==> config.mk <==
export PLATFORM = ihp-sg13g2
export DESIGN_NAME = branch_resolve_unit
export DESIGN_NICKNAME = d
export VERILOG_FILES = /design/src/rtl/branch_resolve_unit.sv
export SDC_FILE = /design/constraint.sdc
export NUM_CORES = 1
export LEC_CHECK = 0
export BUFFER_PORTS_ARGS = -buffer_cell sg13g2_buf_2
export CAP_MARGIN = 0
export CORE_AREA = 18 18 180 183
export CTS_CLUSTER_DIAMETER = 30
export DETAILED_ROUTE_END_ITERATION = 10
export DIE_AREA = 0 0 198 201
export GPL_TIMING_DRIVEN = 0
export SYNTH_ARGS = -nofsm -noshare
export SYNTH_HDL_FRONTEND = slang
export SYNTH_SLANG_ARGS = --single-unit
==> constraint.sdc <==
create_clock -name clk -period 1.6 [get_ports clk]
set_input_delay 0.16 -clock clk [delete_from_list [all_inputs] [get_ports clk]]
set_output_delay 0.16 -clock clk [all_outputs]
set_load 0.01 [all_outputs]
==> src/rtl/branch_resolve_unit.sv <==
// Branch resolution and 2-bit predictor table: decodes conditional branches
// against ALU flags, flags mispredicts and keeps saturating statistics.
module branch_resolve_unit #(
  parameter int unsigned PC_W  = 16,
  parameter int unsigned IDX_W = 4,
  parameter int unsigned CNT_W = 16
) (
  input  logic             clk,
  input  logic             rst_n,
  input  logic [PC_W-1:0]  pred_pc,
  output logic             pred_taken,
  input  logic             res_valid,
  input  logic [4:0]       res_opcode,
  input  logic [1:0]       res_flags,
  input  logic [PC_W-1:0]  res_pc,
  input  logic             res_pred_taken,
  input  logic             stat_clr,
  output logic             pc_branch_sel_out,
  output logic             mispredict,
  output logic             flush,
  output logic [CNT_W-1:0] stat_branches,
  output logic [CNT_W-1:0] stat_mispredicts
);

  localparam int unsigned ENTRIES   = 1 << IDX_W;
  localparam logic [4:0]  OP_BEQ    = 5'b10011;
  localparam logic [4:0]  OP_BLT    = 5'b10100;
  localparam logic [4:0]  OP_BGT    = 5'b10101;
  localparam logic [4:0]  OP_BNE    = 5'b10110;
  localparam logic [1:0]  CTR_RESET = 2'b01;

  logic [1:0]       pred_tab [ENTRIES];
  logic             is_branch;
  logic             taken;
  logic             resolve;
  logic             miss;
  logic [IDX_W-1:0] res_idx;
  logic [1:0]       entry_next;
  logic             unused_pc;

  // Upper PC bits alias onto the same entries.
  assign unused_pc = ^{pred_pc[PC_W-1:IDX_W], res_pc[PC_W-1:IDX_W]};

  // Opcode decode against flags: [1] = equal, [0] = less-than.
  always_comb begin
    is_branch = 1'b0;
    taken     = 1'b0;
    case (res_opcode)
      OP_BEQ: begin is_branch = 1'b1; taken = res_flags[1];                   end
      OP_BNE: begin is_branch = 1'b1; taken = ~res_flags[1];                  end
      OP_BLT: begin is_branch = 1'b1; taken = res_flags[0];                   end
      OP_BGT: begin is_branch = 1'b1; taken = ~res_flags[1] & ~res_flags[0]; end
      default: ;
    endcase
  end

  assign resolve = res_valid & is_branch;
  assign miss    = resolve & (taken ^ res_pred_taken);
  assign res_idx = res_pc[IDX_W-1:0];

  // Saturating 2-bit counter step for the resolving entry.
  always_comb begin
    entry_next = pred_tab[res_idx];
    if (taken && (pred_tab[res_idx] != 2'b11)) begin
      entry_next = pred_tab[res_idx] + 2'(1);
    end else if (!taken && (pred_tab[res_idx] != 2'b00)) begin
      entry_next = pred_tab[res_idx] - 2'(1);
    end
  end

  // Lookup reads the stored value; no same-cycle bypass from the update.
  assign pred_taken = pred_tab[pred_pc[IDX_W-1:0]][1];

  always_ff @(posedge clk or negedge rst_n) begin
    if (!rst_n) begin
      pc_branch_sel_out <= 1'b0;
      mispredict        <= 1'b0;
      flush             <= 1'b0;
    end else begin
      pc_branch_sel_out <= resolve & taken;
      mispredict        <= miss;
      flush             <= miss;
    end
  end

  // Statistics: clear wins over a same-cycle increment.
  always_ff @(posedge clk or negedge rst_n) begin
    if (!rst_n) begin
      stat_branches    <= '0;
      stat_mispredicts <= '0;
    end else if (stat_clr) begin
      stat_branches    <= '0;
      stat_mispredicts <= '0;
    end else begin
      if (resolve && !(&stat_branches)) begin
        stat_branches <= stat_branches + CNT_W'(1);
      end
      if (miss && !(&stat_mispredicts)) begin
        stat_mispredicts <= stat_mispredicts + CNT_W'(1);
      end
    end
  end

  always_ff @(posedge clk or negedge rst_n) begin
    if (!rst_n) begin
      for (int i = 0; i < int'(ENTRIES); i++) begin
        pred_tab[i] <= CTR_RESET;
      end
    end else if (resolve) begin
      pred_tab[res_idx] <= entry_next;
    end
  end

endmodule

# --- Word-level counts from Yosys, hierarchy flattened ---
# Cells that the tools add are included.
# W data, S select, Z words.
word_totals:
  wordCells: 72
  ff_bits: 66
op_classes:
  reduce_logical: 14
  addsub: 4
  eq_ne: 5
  n_bitwise: 9
  magnitude_cmp: 3
  n_mux: 17
ops:
  columns: ["cell", "count"]
  rows:
  - ["$mux W16", 4]
  - ["$add A16 B1 Y16 const B", 2]
  - ["$bwmux W32", 1]
  - ["$reduce_and A16 Y1", 2]
  - ["$eq A5 B5 Y1 const B", 4]
  - ["$bmux W2 S4", 2]
  - ["$mux W2", 7]
  - ["$ge A5 B5 Y1 const B", 2]
  - ["$not A4 Y5", 2]
  - ["$demux W2 S4", 1]
  - ["$reduce_bool A2 Y1", 3]
  - ["$logic_and A1 B1 Y1", 5]
  - ["$lt A5 B1 Y1 const B", 1]
  - ["$and A1 B1 Y1", 4]
  - ["$pmux W1 S4", 1]
  - ["$reduce_or A4 Y1", 1]
  - ["$logic_not A1 Y1", 3]
  - ["$add A2 B1 Y2 const B", 1]
  - ["$ne A2 B2 Y1 const B", 1]
  - ["$not A1 Y1", 2]
  - ["$sub A2 B1 Y2 const B", 1]
  - ["$mux W1", 1]
  - ["$xor A1 B1 Y1", 1]

# --- Logic depth before layout (Yosys ltp) ---
# Gate-level depths: netlist of the first run.
depth:
  depth_word: 9
  depth_mapped: 9
  mapped_depth_nobuf: 6

# --- Least setup slack after synthesis of the first run ---
# Ideal clock, no wire load.
synth_path:
  path_type: "reg2reg"
  from: "register stat_mispredicts[1]"
  to: "register stat_mispredicts[8]"
  n_path_buf: 1
  path_stages_with_launch: 8
  setup_slack_ns: 0.356
  t_arrival_ns: 1.126
  setup_time_ns: 0.118
  path_cell_list: "dfrbpq_1 -> and4_1 -> nand3_1 -> or4_1 -> buf_2 -> nand2b_1 -> nor4_1 -> mux2_1"
synth_via:
  elab_chain_len: 4
synth_rtl:
  columns: ["item", "line_no", "rtl"]
  rows:
  - ["from (decl)", "22", "output logic [CNT_W-1:0] stat_mispredicts"]
  - ["from (signal assigned)", "99", "stat_mispredicts <= stat_mispredicts + CNT_W'(1);"]
  - ["branches (longest 4 deep; another with $add A16 B1 Y16)", null, null]
# Parallel ways; which one is timed is not known. The select of a mux whose other input is x is not followed.
# A chain may end at the register's enable or synchronous reset.

# --- Worst setup path in the final report of the first run ---
layout_path:
  from: "register stat_mispredicts[0]"
  to: "register stat_mispredicts[8]"
# Same word-level chain as after synthesis.

==> results of run 1 <==
[Yosys cell counts, types with 4 or more instances]
master and count:
dfrbpq_1 66, nor2_1 38, mux2_1 31, nand2_1 27
nand4_1 20, o21ai_1 19, nand3_1 15, nor2b_1 15
mux4_1 13, xor2_1 13, buf_1 11, nor3_1 10
and4_1 8, inv_1 7, nor4_1 6, a22oi_1 5
buf_2 5, a21oi_1 4, or2_1 4, xnor2_1 4
[logic make-up (layout without fill, tap and decap cells)]
| logic type | Yosys count | after routing | synth area share [%] |
|---|---|---|---|
| AO/OA/AOI/OAI | 30 | 30 | 4.51 |
| XOR/XNOR | 17 | 17 | 3.81 |
| buffers and inverters | 26 | 135 | 3.33 |
| flip-flops | 66 | 66 | 49.9 |
| multiplexers | 44 | 44 | 16.3 |
| AND/OR/NAND/NOR | 156 | 156 | 22.1 |
[layout by cell type, fill, tap and decap left out, types with 2 or more instances in the layout]
cell / count
nor2b_1: 15
buf_4: 2
nand4_1: 20
dfrbpq_1: 66
or2_1: 4
nand3_1: 15
nor4_2: 2
nand2_1: 27
nor4_1: 6
a22oi_1: 5
and2_1: 3
and4_1: 8
xor2_1: 13
xnor2_1: 4
o21ai_1: 19
buf_1: 34
nor3_1: 10
mux2_1: 31
inv_1: 21
nand2b_1: 3
mux4_1: 13
nor2_1: 38
buf_16: 16
a21oi_1: 4
buf_8: 2
buf_2: 60
nand3b_1: 2
[flip-flops by register name (all words and copies together) (netlist names)]
| signal | count |
|---|---|
| pred_tab | 32 |
| stat_mispredicts | 16 |
| flush | 1 |
| stat_branches | 16 |
| pc_branch_sel_out | 1 |
[power by group through the flow]
stage                     registers [mW]  logic [mW]  clock network, mW
after detailed placement            2.37       0.241                  0
after CTS                           2.35       0.244               2.20
after global routing                2.35       0.268               2.27
after global placement              2.37       0.221                  0
final                               2.35       0.245               2.16
after floorplan                     2.36       0.150                  0
[per-layer routing]
layer   routed length [um]  share of wire (%)  track usage, %
Metal2                7110                 52            12.5
Metal3                6330                 46            7.70
Metal4                 263                1.9               0
Metal5                   0                  0               0
[repair_timing]
action	in CTS	in global routing
pin swaps	0	1
hold buffers	0	0
gates resized for setup	1	3
endpoints found under the setup margin	12	5
[metrics by stage]
stage	instances	power [mW]	setup TNS, ps
floorplan	339	2.51	0
global placement	390	2.59	-607
detailed placement	417	2.61	-5790
CTS	448	4.79	0
global route	448	4.90	0
finish	448	4.75	0
[cell type report]
cell class / count / area (um^2) / area share (%)
buffer: 19 / 178 / 2.23
multi-input combinational: 247 / 3030 / 38.0
inverter: 7 / 38.1 / 0.478
timing repair buffer: 78 / 666 / 8.36
sequential: 66 / 3230 / 40.6
clock buffer: 17 / 749 / 9.40
clock inverter: 14 / 76.2 / 0.956
[final timing paths]
check / endpoint
worst max-delay path: stat_mispredicts[8]$_DFFE_PN0P_
worst min-delay path: pc_branch_sel_out$_DFF_PN0_
worst max register to register: stat_mispredicts[8]$_DFFE_PN0P_
worst min register to register: pred_tab[21]$_DFFE_PN0P_
max in group asynchronous: pred_tab[17]$_DFFE_PN0P_
min in group asynchronous: stat_branches[2]$_DFFE_PN0P_
[tightest hold or removal path: stages]
cell and delay [ps]:
buf_2 60, nand2b_1 90, nor3_1 60
==> flow_summary.ini, run 1 <==
[synthesis]
synth_flop_cell = dfrbpq_1
synth_top_cell_area_share_pct = 49.9
syn_inst = 339
ys_seq_area_share_pct = 49.9
synth_cell_type_count = 31
synth_top_cell_by_area = dfrbpq_1
avgSynthCellArea_um2 = 19.1
synth_area_leaders = dfrbpq_1, mux2_1, mux4_1, nor2_1, nand4_1
synth_nets = 383
synth_area_um2 = 6480
synth_seq_cells = 66
synth.yosys.warnings = 1

[sta]
skew_ps = 7.47
fin_crit_sh_pct = 89.3
finalSetupViolations = 0
rsz0062_at_grt = no
maxSlewViolCount = 0
slew_headroom_pct = 83.4
hold_viol_final = 0
fin_crit_ps = 1430
worst_slack_ps = 172
drv_fanout = 1
timing.hold.ws_ps = 114
max_freq_ghz = 0.700
tightestPinTransition_ps = 416

[critical_path]
crit_fanout = 8
max_stage_delay_ps = 250
endpoint_kind = register
r2r-start = stat_mispredicts[0]$_DFFE_PN0P_
worst-path-buf-inv = 1
critPathLaunch = stat_mispredicts[0]$_DFFE_PN0P_
path_delay_family = simple AND/OR/NAND/NOR gates
cp.required_ps = 1770
crit_slowest_cell = dfrbpq_1
critical_path.cell_chain = and4_1, nand3_1, or4_1, buf_2, nand2b_1, nor4_1, mux2_1
reg2reg_slack_ps = 170
cp.arrival_ps = 1600
path_class = reg2reg
critPathLaunchType = register
cp.depth = 7
reg2reg_depth = 7

[power_and_ir_drop]
p_per_area_nw_per_um2 = 596
p_comb_share_pct = 5.2
sw_frac_of_total_pct = 16.6
power.internal_mw = 3.96
p_clk_share_pct = 45.4
ir_drop_mv = 6.65
seq_power_share_pct = 49.4
p_sw_mw = 0.787
leakage_nw = 1200

[grt]
grt_pass1_vias = 3100
grt_max_degree = 17
antenna_found_initial = 0
grt_first_pass_wirelength_um = 21800
overflow = 0
track_usage_pct = 4.90

[detailed_routing]
drc = 0
drt-initial-drc-count = 255
ant_nets = 0
drt-pass1-iter-count = 5
drt-total-wl_um = 13700
vias = 2942
vias_per_cell = 6.57
wl_per_cell_um = 30.6

[placement]
dp_slack_ps = -323
port_buffers = 51
postPlaceCellArea_um2 = 7140
dpl.hpwl_um = 10400
gp_congestion = 0.497

[status]
status = finished, violations left
violations = max-fanout violations

[clocking]
ctsLongestPathBuffers = 2
cts_setup_buffers = 0
clk_pin_slew_ps = 30
clkLatencyLatePin_ps = 300
clockRootBuffer = buf_8
cts_num_sinks = 66
cts_inserted_buffers = 17
htree_levels = 4
cts_tree = done

[min_path]
hp-class = in2reg
hold_path_depth = 3
min_from = res_opcode[4]

[floorplanning]
core_area_um2 = 26300
io_pins = 80
die_h_um = 201
tap_cells = 0
initial_core_util_pct = 24.6
fp.dieArea_um2 = 39800
dieWidth_um = 198
rows = 43

[job]
maxCapViolations = 0

[final_layout]
nets = 480
syn2layout_area_growth_pct = 23.0
final_util_pct = 30.3
fillers = 1710
final_area_um2 = 7970
antenna_cells = 0
drive_gt1_share_pct = 18.8
Note: power is estimated with default switching activity, not from simulation.
==> inputs of run 2 (changes only) <==
- ABC_AREA: not set -> 1
- BUFFER_PORTS_ARGS: -buffer_cell sg13g2_buf_2 -> not set
- CORE_AREA: 18 18 180 183 -> 18 18 186 189
- DIE_AREA: 0 0 198 201 -> 0 0 204 207
- DONT_BUFFER_PORTS: not set -> 1
==> flow_summary.ini, run 2 <==
[final_layout]
top_regs = pred_tab: 32 flops, stat_branches: 16 flops, stat_mispredicts: 16 flops
nets = 640
final_area_um2 = 8700
largest_reg_flops = 32
final_cell_mix = inv_1, buf_1, nor2_1
top_register = pred_tab
fillers = 1876
layout_commonest_cell = inv_1
syn2layout_area_growth_pct = 26.0
drive_gt1_share_pct = 16.4
antenna_cells = 0

[power_and_ir_drop]
p_clk_share_pct = 45.1
sw_frac_of_total_pct = 17.1
seq_power_share_pct = 49.6
power_mw = 4.82
p_comb_share_pct = 5.3
leakage_nw = 1290
p_sw_mw = 0.825
ir_drop_mv = 5.39
p_per_area_nw_per_um2 = 554
power.internal_mw = 3.99

[floorplanning]
fp.dieArea_um2 = 42200
rows = 45
core_area_um2 = 28500
tap_cells = 0
dieWidth_um = 204
initial_core_util_pct = 24.2
io_pins = 80
die_h_um = 207

[sta]
fin_crit_ps = 1850
rsz0062_at_grt = yes
hold_viol_final = 65
tightestPinTransition_ps = 265
max_freq_ghz = 0.541
drv_fanout = 1
maxSlewViolCount = 0
worst_slack_ps = -250
slew_headroom_pct = 89.4
fin_tns_setup_ps = -2770
timing.hold.ws_ps = -32.4
skew_ps = 6.68
fin_crit_sh_pct = 116
finalSetupViolations = 24

[grt]
track_usage_pct = 5.13
grt_first_pass_wirelength_um = 24300
grt_pass1_vias = 3614
grt_max_degree = 67
overflow = 0
antenna_found_initial = 0

[synthesis]
avgSynthCellArea_um2 = 14.0
yosysMostFrequentCell = inv_1
synthTopCellsByCount = inv_1, nor2_1, dfrbpq_1
synth_seq_cells = 66
synth_nets = 537
synth_compound_area_share_pct = 10.4
syn_inst = 493
synth_top_cell_by_area = dfrbpq_1
synth-xor-area-share_pct = 0.631
synth_area_leaders = dfrbpq_1, nor2_1, nand2_1, inv_1, a21oi_1
synthSimpleGateAreaFrac_pct = 30.5
synth_flop_cell = dfrbpq_1
synth.yosys.warnings = 1
synth_comb_area_leader = simple AND/OR/NAND/NOR gates
synth_area_um2 = 6900
synth_top_cell_area_share_pct = 46.8
synthMuxAreaShare_pct = 2.63
ys_seq_area_share_pct = 46.8
synth_cell_type_count = 28

[critical_path]
cp.arrival_ps = 2030
crit_top_cell = buf_1
critPathLaunchType = register
cp.required_ps = 1780
endpoint_kind = register
critPathLaunch = stat_mispredicts[0]$_DFFE_PN0P_
path_class = reg2reg
max_stage_delay_ps = 230
crit_fanout = 5
crit_slowest_cell = dfrbpq_2
r2r-start = stat_mispredicts[0]$_DFFE_PN0P_
crit_path_end = stat_mispredicts[2]$_DFFE_PN0P_
critical_path.cell_chain = nand2_2, buf_1, buf_1, buf_1, buf_1, buf_1, buf_1, buf_1, buf_1, buf_1, buf_1, buf_1, buf_1, buf_1, buf_1, buf_1, buf_1, inv_1, nor2_1, nor3_1, nand2_1, nand2_1
reg2reg_slack_ps = -250
reg2reg_depth = 22
reg2reg_to = stat_mispredicts[2]$_DFFE_PN0P_

[clocking]
ctsLongestPathBuffers = 2
clk_pin_slew_ps = 30
cts_num_sinks = 66
htree_levels = 4
clkLatencyLatePin_ps = 300
cts_inserted_buffers = 17
clockRootBuffer = buf_8
cts_tree = done

[detailed_routing]
wl_per_cell_um = 25.8
drt-metal2-wl_um = 8210
ant_nets = 0
drc = 0
drt-pass1-iter-count = 4
vias = 3686
drt-total-wl_um = 15700
vias_per_cell = 6.05
wl_metal3_um = 6840
drt-initial-drc-count = 238
wl_metal4_um = 688

[placement]
gp_congestion = 0.479
dp_slack_ps = -548
port_buffers = 0
dpl.hpwl_um = 10500
postPlaceCellArea_um2 = 7040

[job]
maxCapViolations = 0

[status]
violations = negative hold slack, max-fanout violations, negative setup slack
status = finished, violations left

[min_path]
hp-class = in2async
-- run 2: cell types whose count changed in the layout (fill, tap and decap cells not counted), sizes merged, moves of 12 or more --
cell and delta:
nor2b -14, nor2 +36, nand2 +63, nand3 +20
a21oi +38, nor3 +19, nand4 -12, mux2 -21
mux4 -13, xor2 -12, inv +71
-- run 2: logic make-up after synthesis --
logic type / after synthesis
AND/OR/NAND/NOR: 246
multiplexers: 10
buffers and inverters: 93
AO/OA/AOI/OAI: 75
XOR/XNOR: 3
flip-flops: 66
-- run 2: layer usage --
layer | part of all wire, % | GRT usage, % | vias up
Metal4 | 4.4 | 0.0323 | 0
Metal1 | - | - | 1887
Metal2 | 52 | 13.0 | 1702
Metal3 | 43 | 8.10 | 97
Metal5 | 0 | 0 | -
-- run 2: per-stage QoR --
step,utilization [%],cells
2_1_floorplan,-,493
3_3_place_gp,24.3,493
3_5_place_dp,24.7,508
4_1_cts,29.6,594
5_1_grt,30.5,609
6_report,30.5,609
-- run 2: critical path: cells and delay by family (launching register included) --
family,cells,cell delay (ps)
flops,1,230
buf+inv,17,1180
simple gates,5,350
-- run 2: how the worst min path moves through the flow --
stage	from	end	depth (start not counted)	slack [ps]
3_5_place_dp	pred_tab[8]$_DFFE_PN1P_	pred_tab[8]$_DFFE_PN1P_	2	300
4_1_cts	rst_n	pred_tab[2]$_DFFE_PN1P_	0	8
5_1_grt	rst_n	pred_tab[6]$_DFFE_PN1P_	0	-20
3_3_place_gp	pred_tab[2]$_DFFE_PN1P_	pred_tab[2]$_DFFE_PN1P_	2	290
2_1_floorplan	rst_n	flush$_DFF_PN0_	0	260
6_report	rst_n	pred_tab[6]$_DFFE_PN1P_	0	-30
-- run 2: power groups by stage --
stage | sequential (mW) | combinational, mW | clock (mW)
after floorplan | 2.40 | 0.164 | 0
after global placement | 2.41 | 0.212 | 0
after detailed placement | 2.41 | 0.224 | 0
after CTS | 2.39 | 0.243 | 2.20
after global routing | 2.40 | 0.291 | 2.28
final | 2.39 | 0.256 | 2.17
-- run 2: area by class of cell --
class / instances / area, um^2 / area share, %
flip-flops and latches: 66 / 3250 / 37.3
multi-input cells: 334 / 3160 / 36.4
repair buffers: 84 / 822 / 9.45
clock buffers: 18 / 757 / 8.70
inverters: 78 / 437 / 5.03
plain buffers: 15 / 198 / 2.27
clock inverters: 14 / 76.2 / 0.876
-- run 2: what timing repair did --
item                                    CTS  global route
setup buffers                            65            25
hold endpoints to repair                  0             1
pin swaps                                20            15
cloned                                    0             0
hold buffers                              0             1
gates resized for setup                  23            22
endpoints found under the setup margin   31            37
